### src/rtl/aes_pkg.sv
// aes_pkg: AES datapath widths and RotWord helper shared by the byte/word packers.
package aes_pkg;
    localparam int AES_BYTE_W = 8;
    localparam int AES_WORD_W = 32;

    function automatic logic [AES_WORD_W-1:0] rot_word(input logic [AES_WORD_W-1:0] w);
        return {w[AES_WORD_W-AES_BYTE_W-1:0], w[AES_WORD_W-1 -: AES_BYTE_W]};
    endfunction
endpackage

### src/rtl/word_assembler.sv
// word_assembler: MSB-first byte-to-word packer with registered valid/ready output.
// Define ASM_ROTWORD_EN to add the rot input and emit RotWord-rotated words.
import aes_pkg::*;

module word_assembler #(
    parameter int BYTE_W         = AES_BYTE_W,
    parameter int BYTES_PER_WORD = AES_WORD_W / AES_BYTE_W,
    localparam int WORD_W        = BYTE_W * BYTES_PER_WORD
) (
    input  logic              clk,
    input  logic              rst,
    input  logic              in_valid,
    output logic              in_ready,
    input  logic [BYTE_W-1:0] in_byte,
    input  logic              clear,
`ifdef ASM_ROTWORD_EN
    input  logic              rot,
`endif
    output logic              out_valid,
    input  logic              out_ready,
    output logic [WORD_W-1:0] out_word,
    output logic              busy
);
    localparam int IW = $clog2(BYTES_PER_WORD);
    localparam logic [IW-1:0] LAST = IW'(BYTES_PER_WORD - 1);

    logic [IW-1:0]     idx;
    logic [WORD_W-1:0] acc, merged, done;
    logic              xfer;

    assign in_ready = (idx != LAST) || !out_valid || out_ready;
    assign xfer     = in_valid && in_ready && !clear;
    assign busy     = idx != '0;

    for (genvar g = 0; g < BYTES_PER_WORD; g++) begin : g_lane
        assign merged[WORD_W-1-g*BYTE_W -: BYTE_W] =
            (xfer && idx == IW'(g)) ? in_byte : acc[WORD_W-1-g*BYTE_W -: BYTE_W];
    end

`ifdef ASM_ROTWORD_EN
    logic              rot_q;
    logic [WORD_W-1:0] rotated;
    if (WORD_W == AES_WORD_W) begin : g_aes_rot
        assign rotated = rot_word(merged);
    end else begin : g_gen_rot
        assign rotated = {merged[WORD_W-BYTE_W-1:0], merged[WORD_W-1 -: BYTE_W]};
    end
    assign done = rot_q ? rotated : merged;

    always_ff @(posedge clk or negedge rst) begin
        if (!rst)
            rot_q <= 1'b0;
        else if (clear)
            rot_q <= 1'b0;
        else if (xfer && idx == '0)
            rot_q <= rot;
    end
`else
    assign done = merged;
`endif

    always_ff @(posedge clk or negedge rst) begin
        if (!rst) begin
            idx       <= '0;
            acc       <= '0;
            out_word  <= '0;
            out_valid <= 1'b0;
        end else begin
            if (out_valid && out_ready)
                out_valid <= 1'b0;
            if (clear) begin
                idx <= '0;
                acc <= '0;
            end else if (xfer) begin
                if (idx == LAST) begin
                    out_word  <= done;
                    out_valid <= 1'b1;
                    idx       <= '0;
                    acc       <= '0;
                end else begin
                    acc <= merged;
                    idx <= idx + IW'(1);
                end
            end
        end
    end
endmodule
### config.mk
export PLATFORM = asap7
export DESIGN_NAME = word_assembler
export DESIGN_NICKNAME = d
export VERILOG_FILES = /design/src/rtl/aes_pkg.sv /design/src/rtl/word_assembler.sv
export SDC_FILE = /design/constraint.sdc
export NUM_CORES = 1
export LEC_CHECK = 0
export BUFFER_PORTS_ARGS = -buffer_cell BUFx3_ASAP7_75t_R
export CAP_MARGIN = 10
export CORE_MARGIN = 1
export CORE_UTILIZATION = 55
export CORNER = TC
export CTS_CLUSTER_SIZE = 28
export DETAILED_ROUTE_END_ITERATION = 16
export PLACE_DENSITY = 0.75
export SYNTH_ARGS = -nofsm -noshare
export SYNTH_HDL_FRONTEND = slang
export SYNTH_SLANG_ARGS = --single-unit
### constraint.sdc
# times in ps, capacitances in fF
create_clock -name clk -period 250 [get_ports clk]
set_input_delay 12.5 -clock clk [delete_from_list [all_inputs] [get_ports clk]]
set_output_delay 12.5 -clock clk [all_outputs]
set_load 2 [all_outputs]
==> impl_metrics.csv, run 1 <==
group,metric,value,unit
global_routing,grt_first_pass_wirelength,1220,um
setup_path,start_kind,"register",
power_and_ir_drop,vdd_drop_max,3.10,mV
clock_tree,cts.path.max_buffers,2,
layout,nets,398,
routing,vias_per_cell,6.48,
floorplanning,fp.dieW,10.5,um
synth,yosys_warnings,1,
layout,design_area,51.2,um2
global_routing,first_global_vias,2662,
floorplanning,core-area,71.0,um2
routing,m2_length,253,um
timing,setup_ws,7.03,ps
placement,dp.cells,402,
routing,drt_iter0_drc,76,
timing,finalMaxSlewViolations,0,
layout,diodes,0,
timing,finalCritPeriodShare,97.2,%
synth,synth_cells,252,
timing,worst_pin_slew,229,ps
synth,ys_types,23,
setup_path,worst-path-max-fanout,33,
routing,wl_m4,93,um
power_and_ir_drop,pwr-share-clk,25.3,%
power_and_ir_drop,power_leakage,33.8,nW
synth,ys_top_cells_by_area,"DFFASRHQNx1 56%, AND5x1 9.3%, AOI21x1 7.6%, INVx1 6.6%, AO32x1 4.6%",
routing,drt_pass1_iterations,4,
floorplanning,start_util,56.6,%
layout,syn_to_final_growth,27.5,%
placement,place.gp.congestion,0.520,
placement,io_buffers,47,
clock_tree,cts_sinks,59,
synth,syn_area_per_cell,0.159,um2
layout,utilization,72.1,%
min_path,hp-class,"primary input to register",
timing,hold_viol,0,
min_path,min_delay_path_depth,4,
synth,yosysSeqAreaShare,55.7,%
timing,finalSetupTns,0,ps
routing,wl_m3,385,um
timing,finalCriticalPeriod,243,ps
layout,regArea,22.4,um2
layout,multi_input_area,12.8,um2
timing,relSlewSlack,28.4,%
timing,rsz0062_at_grt,"no",
clock_tree,clk_pin_slew,31,ps
power_and_ir_drop,p_int,0.487,mW
power_and_ir_drop,sw_frac_of_total,33.0,%
floorplanning,die_y,10.5,um
timing,skew,5.45,ps
timing,finalSetupViolCount,0,
global_routing,grt_start_max_net_pins,54,
layout,n_fill_cell,372,
layout,drive_gt1_share,29.6,%
power_and_ir_drop,combPwrFrac,29.5,%
power_and_ir_drop,p_sw,0.240,mW
layout,final_cells,451,
setup_path,path_class,"register to register",
placement,pre_cts_slack,20.5,ps
timing,holdWs,4.49,ps
routing,dr_total_vias,2923,
clock_tree,clockRootBuffer,"BUFx2",
clock_tree,htreeDepth,3,
routing,drc,0,
floorplanning,rows,31,
power_and_ir_drop,powerDensity,14200,nW/um2
floorplanning,io_pins,48,
synth,yosys_register_bits,59,
job,drv_cap,0,
routing,wire_per_inst,1.69,um
setup_path,required,291,ps
placement,dp_hpwl,489,um
power_and_ir_drop,power,0.727,mW
power_and_ir_drop,power_frac_seq,45.1,%
clock_tree,cts_tree,"built",
synth,syn_area,40.1,um2
routing,wl,763,um
setup_path,reg2regPathDepth,5,
setup_path,arrival,284,ps
synth,yosysTopAreaCellShare,55.7,%
clock_tree,clock_latency,61,ps
timing,fmax,4.12,GHz
routing,ant_nets,0,
global_routing,gr-total-overflow,0,
global_routing,grtUsageTotal,8.74,%
synth,synth_top_area_cell,"DFFASRHQNx1",
setup_path,end_kind,"register",
routing,highest_layer,"M5",
clock_tree,numCtsBuffers,9,
floorplanning,dieArea,111,um2
placement,placed_area,47.2,um2
run_status,status,"finished, final reports clean",
[worst max-delay path: stages (launching register included)]
cell and delay, ps:
DFFASRHQNx1 71, BUFx3 24, NOR2x1 10, OR5x1 50
BUFx10 33, AOI21x1 20
[synthesized netlist by cell type]
cell type	number
NAND3x2	2
OR5x1	1
AO31x2	2
AO32x1	16
OA211x2	1
NAND2x1	2
NOR2x1	2
BUFx2	17
AND5x1	32
TIEHIx1	1
DFFASRHQNx1	59
AO21x1	8
AOI21x1	26
XNOR2x2	1
OR4x2	1
OAI22x1	8
BUFx6f	2
BUFx12f	1
AND4x2	2
OR4x1	1
OR2x2	1
INVx1	61
BUFx3	5
[logic make-up after synthesis]
| kind of cell | share of synthesized area [%] |
|---|---|
| simple gates | 13.3 |
| xor+xnor | 0.400 |
| buf+inv | 12.2 |
| flops | 55.7 |
| compound gates | 18.3 |
| other cells | 0.109 |
[layout by cell type, fill, tap and decap left out, drive strengths merged]
cell and n:
OR2 1, OAI22 8, TIEHI 59, OR4 2, AO32 16, INV 62, OR5 1, AND4 2
XNOR2 1, OA211 1, DFFASRHQN 59, AOI21 26, AO31 2, BUF 103, NAND2 2, AO21 8
NAND3 2, NOR2 2, AND5 32
[final timing paths]
kind | from | to | slack (ps)
max in group asynchronous | rst | out_word[29] | 143
hold / removal | in_byte[4] | out_word[4] | 4
setup / recovery | out_valid | out_word[24] | 7
min in group asynchronous | rst | acc[22] | 5
hold reg to reg | acc[12] | acc[12] | 54
setup reg to reg | out_valid | out_word[24] | 7
[state kept, by name (all words and copies together), names as in the netlist]
name / cells
out_word: 32
idx: 2
acc: 24
out_valid: 1
[power by group through the flow]
stage | sequential (mW) | clock, mW | combinational, mW
3_5_place_dp | 0.337 | 0 | 0.208
3_3_place_gp | 0.335 | 0 | 0.206
5_1_grt | 0.332 | 0.195 | 0.226
2_1_floorplan | 0.331 | 0 | 0.119
4_1_cts | 0.329 | 0.185 | 0.216
6_report | 0.328 | 0.184 | 0.215
[area by class of cell]
class | instances | area share (%)
clock inverters | 1 | 0.142
tie cells | 59 | 5.04
well taps | 62 | 3.53
flip-flops and latches | 59 | 43.7
clock buffers | 14 | 2.65
repair buffers | 89 | 14.6
multi-input cells | 106 | 25.1
inverters | 61 | 5.21
[layer usage]
metal,up-vias,track usage (%)
M7,-,0
M1,1089,-
M6,0,0
M3,218,17.1
M5,0,3.61
M4,41,3.21
M2,1575,19.2
[repair_timing]
item	in CTS	in global routing
endpoints found under the setup margin	0	6
hold buffers	29	4
endpoints found under the hold margin	92	4
gates resized for setup	0	1
setup buffers	0	1
No activity file was read; power rests on OpenSTA's default activity.
==> run 2: changes to the inputs <==
==> constraint.sdc (replaced) <==
# times in ps, capacitances in fF
create_clock -name clk -period 250 [get_ports clk]
set_input_delay 50 -clock clk [delete_from_list [all_inputs] [get_ports clk]]
set_output_delay 50 -clock clk [all_outputs]
set_load 2 [all_outputs]
==> impl_metrics.csv, run 2 (same netlist as run 1, synthesis figures left out) <==
group,metric,value,unit
floorplanning,io_pins,48,
timing,setup_ws,-1.47,ps
floorplanning,start_util,56.6,%
global_routing,grt_first_pass_wirelength,1210,um
clock_tree,cts_sinks,59,
clock_tree,cts.path.max_buffers,2,
timing,finalCriticalPeriod,251,ps
layout,drive_gt1_share,25.6,%
setup_path,cp_top_family,"flip-flops",
placement,io_buffers,47,
setup_path,critical_path_buf_inv_count,1,
setup_path,rrSetupSlack,4,ps
floorplanning,rows,31,
placement,dp_hpwl,510,um
floorplanning,fp.dieW,10.5,um
global_routing,grtUsageTotal,8.54,%
layout,syn_to_final_growth,25.0,%
layout,top_regs,"out_word x32, acc x24, idx x2",
setup_path,cp_cell_sequence,"OR4x2, BUFx3",
routing,drc,0,
clock_tree,htreeDepth,3,
global_routing,first_global_vias,2517,
floorplanning,core-area,71.0,um2
timing,hold_viol,0,
routing,wire_per_inst,1.76,um
setup_path,cpPeakStageDelay,69,ps
clock_tree,clock_latency,60,ps
timing,fmax,3.98,GHz
power_and_ir_drop,power,0.750,mW
layout,largest_reg_flops,32,
timing,rsz0062_at_grt,"yes",
run_status,violations,"setup timing",
setup_path,worst-path-max-fanout,2,
routing,ant_nets,0,
placement,dp.cells,405,
layout,n_fill_cell,369,
floorplanning,die_y,10.5,um
run_status,status,"finished with violations",
timing,worst_pin_slew,172,ps
clock_tree,numCtsBuffers,9,
timing,finalCritPeriodShare,101,%
layout,nets,375,
power_and_ir_drop,power_leakage,33.3,nW
job,drv_cap,0,
timing,relSlewSlack,46.3,%
layout,final_cells,429,
global_routing,gr-total-overflow,0,
setup_path,end_kind,"primary output",
min_path,hp-class,"primary input to register",
setup_path,cp_slowest_cell,"DFFASRHQNx1",
power_and_ir_drop,powerDensity,15000,nW/um2
floorplanning,dieArea,111,um2
global_routing,grt_start_max_net_pins,60,
clock_tree,clk_pin_slew,29,ps
layout,final_cell_mix,"63 x BUFx3, 61 x INVx1, 59 x DFFASRHQNx1, 59 x TIEHIx1, 31 x AND5x1",
routing,drt_iter0_drc,94,
routing,vias_per_cell,6.56,
layout,regMostFlops,"out_word",
timing,holdWs,6.46,ps
clock_tree,cts_tree,"built",
routing,drt_pass1_iterations,4,
timing,finalMaxSlewViolations,0,
timing,finalSetupViolCount,1,
setup_path,arrival,201,ps
routing,wl,755,um
placement,place.gp.congestion,0.530,
setup_path,start_kind,"register",
layout,layout_commonest_cell,"BUFx3",
clock_tree,clockRootBuffer,"BUFx2",
setup_path,required,200,ps
layout,utilization,70.7,%
clock_tree,hold_buffers,0,
routing,dr_total_vias,2814,
layout,diodes,0,
setup_path,path_class,"register to primary output",
timing,skew,4.83,ps
power_and_ir_drop,vdd_drop_max,3.35,mV
run 2: cell types whose count changed in the layout (fill, tap and decap cells not counted):
cell,previous run,this run
AND5x1,32,31
AND5x2,0,1
BUFx2,44,11
BUFx3,54,63
BUFx6f,1,2
BUFx8,2,4
INVx3,1,0
run 2: per-stage QoR:
step	setup slack, ps	setup TNS (ps)	area (um2)
6_report	-1.47	-1.47	50.2
3_5_place_dp	18.3	0	47.4
5_1_grt	-8.84	-11.1	50.2
3_3_place_gp	21.9	0	47.4
2_1_floorplan	20.2	0	42.7
4_1_cts	-3.20	-3.20	49.3
run 2: what timing repair did:
action | CTS | global route
gates resized for setup | 1 | 2
endpoints found under the hold margin | 0 | 0
pin swaps | 1 | 2
endpoints found under the setup margin | 1 | 2
setup buffers | 2 | 6
run 2: area by class of cell:
class / instances / area [um2] / share of cell area (%)
Sequential cell: 59 / 22.4 / 44.6
Multi-Input combinational cell: 106 / 13.0 / 26.0
Timing Repair Buffer: 66 / 6.01 / 12.0
Inverter: 61 / 2.67 / 5.32
Tie cell: 59 / 2.58 / 5.15
Tap cell: 62 / 1.81 / 3.60
Clock buffer: 16 / 1.71 / 3.40
run 2: where the power goes:
group / switching (mW) / leakage [nW] / internal, mW
Combinational: 0.108 / 21.4 / 0.105
Sequential: 0.0369 / 9.84 / 0.292
Clock: 0.0961 / 2.01 / 0.113
Total: 0.241 / 33.3 / 0.510
run 2: worst reg2reg max path, stage by stage (launching register included):
cell,delay [ps]
DFFASRHQNx1,69
OR4x2,50
BUFx3,20
BUFx3,24
AO31x2,42
OAI22x1,21
run 2: final timing paths:
kind | end | depth (start not counted) | from
max in group asynchronous | acc[29] | 1 | rst
setup reg to reg | acc[11] | 5 | idx[1]
hold reg to reg | acc[10] | 1 | acc[10]
setup / recovery | in_ready | 2 | idx[1]
hold / removal | acc[15] | 3 | in_byte[7]
min in group asynchronous | out_word[10] | 1 | rst
run 2: per-layer routing:
layer  wire (um)  GRT usage [%]  up-vias
M6             0              0        0
M5            27           2.81        0
M1             -              -     1044
M4            94           3.58       31
M2           263           19.8     1540
M3           370           16.0      199
M7             0              0        -
==> run 3: changes to the inputs <==
--- a/config.mk
+++ b/config.mk
@@ -8,11 +8,11 @@
 export BUFFER_PORTS_ARGS = -buffer_cell BUFx3_ASAP7_75t_R
 export CAP_MARGIN = 10
 export CORE_MARGIN = 1
-export CORE_UTILIZATION = 55
+export CORE_UTILIZATION = 40
 export CORNER = TC
 export CTS_CLUSTER_SIZE = 28
 export DETAILED_ROUTE_END_ITERATION = 16
-export PLACE_DENSITY = 0.75
+export PLACE_DENSITY = 0.57
 export SYNTH_ARGS = -nofsm -noshare
 export SYNTH_HDL_FRONTEND = slang
 export SYNTH_SLANG_ARGS = --single-unit
==> impl_metrics.csv, run 3 (same netlist as run 1, synthesis figures left out) <==
group,metric,value,unit
placement,placed_area,48.0,um2
floorplanning,die_y,12.0,um
timing,holdWs,6.19,ps
layout,largest_reg_flops,32,
routing,dr_total_vias,2833,
placement,io_buffers,47,
min_path,hp-start,"in_byte[0]",
placement,pre_cts_slack,12.4,ps
routing,wl_m4,76,um
setup_path,end_kind,"primary output",
layout,n_fill_cell,516,
floorplanning,rows,36,
routing,wire_per_inst,1.87,um
power_and_ir_drop,powerDensity,15000,nW/um2
timing,rsz0062_at_grt,"yes",
setup_path,start_kind,"register",
global_routing,grtUsageTotal,7.17,%
floorplanning,io_pins,48,
setup_path,worst-path-max-fanout,3,
routing,wl_m3,405,um
layout,drive_gt1_share,25.4,%
clock_tree,cts_tree,"built",
layout,top_regs,"out_word x32, acc x24, idx x2",
timing,skew,5.24,ps
global_routing,first_global_vias,2623,
setup_path,cp-startpoint,"idx[1]",
timing,finalSetupViolCount,2,
timing,worst_pin_slew,190,ps
layout,regMostFlops,"out_word",
timing,fmax,3.98,GHz
routing,drt_iter0_drc,84,
clock_tree,hold_buffers,0,
global_routing,gr-total-overflow,0,
layout,final_cell_mix,"61 x INVx1, 61 x BUFx3, 59 x DFFASRHQNx1, 59 x TIEHIx1, 32 x AND5x1",
layout,design_area,50.4,um2
min_path,hp-class,"primary input to register",
routing,ant_nets,0,
clock_tree,clockRootBuffer,"BUFx2",
placement,place.gp.congestion,0.570,
power_and_ir_drop,vdd_drop_max,3.68,mV
timing,finalCriticalPeriod,251,ps
clock_tree,cts_sinks,59,
timing,finalSetupTns,-2.41,ps
layout,syn_to_final_growth,25.5,%
placement,dp_hpwl,567,um
routing,vias_per_cell,6.47,
run_status,status,"finished with violations",
clock_tree,clock_latency,61,ps
timing,finalCritPeriodShare,100,%
power_and_ir_drop,power_leakage,33.4,nW
clock_tree,htreeDepth,3,
setup_path,arrival,201,ps
placement,dp.cells,418,
setup_path,required,200,ps
power_and_ir_drop,power,0.757,mW
global_routing,grt_first_pass_wirelength,1330,um
clock_tree,clk_pin_slew,31,ps
layout,final_cells,438,
setup_path,r2r_start,"idx[0]",
floorplanning,fp.dieW,12.0,um
layout,multi_input_area,12.9,um2
setup_path,path_class,"register to primary output",
routing,drt_pass1_iterations,4,
global_routing,grt_start_max_net_pins,60,
clock_tree,numCtsBuffers,9,
timing,setup_ws,-1.24,ps
floorplanning,dieArea,144,um2
routing,drc,0,
routing,wl,821,um
job,drv_cap,0,
layout,diodes,0,
layout,nets,375,
routing,m2_length,305,um
timing,hold_viol,0,
clock_tree,cts.path.max_buffers,2,
timing,relSlewSlack,40.6,%
floorplanning,core-area,97.1,um2
timing,finalMaxSlewViolations,0,
floorplanning,start_util,41.3,%
layout,regArea,22.4,um2
layout,utilization,51.9,%
run_status,violations,"setup timing",
-- run 3: cell type report --
type,instances,share of cell area (%)
Timing Repair Buffer,66,12.0
Tie cell,59,5.12
Multi-Input combinational cell,106,25.6
Inverter,61,5.30
Clock buffer,15,3.44
Sequential cell,59,44.4
Tap cell,72,4.17
-- run 3: path summary, 6_finish.rpt --
path	end	slack, ps	depth (start not counted)
max in group asynchronous	out_word[9]	189	1
min	acc[8]	6	3
min in group asynchronous	out_word[28]	11	1
max	in_ready	-1	2
min reg2reg	acc[8]	54	1
max reg2reg	acc[20]	5	6
-- run 3: routing by layer --
| layer | vias to the layer above | global-route usage (%) | part of all wire [%] |
|---|---|---|---|
| M1 | 1043 | - | - |
| M2 | 1586 | 15.6 | 37 |
| M3 | 166 | 14.0 | 49 |
| M4 | 38 | 3.04 | 9.3 |
| M5 | 0 | 2.78 | 4.0 |
| M6 | 0 | 0 | 0 |
| M7 | - | 0 | 0 |
-- run 3: critical path, stage by stage (launching register included) --
cell         delay (ps)
DFFASRHQNx1          69
OR4x2                48
BUFx3                23
-- run 3: what timing repair did --
| action | CTS | global route |
|---|---|---|
| resized for setup | 5 | 1 |
| pin swaps | 2 | 1 |
| setup buffers | 5 | 0 |
| endpoints found under the hold margin | 0 | 0 |
| endpoints found under the setup margin | 2 | 7 |
-- run 3: power breakdown --
part	switching, mW	leakage (nW)	internal (mW)
combinational	0.108	21.5	0.105
clock	0.0971	2.11	0.119
sequential	0.0363	9.84	0.292
total	0.241	33.4	0.515
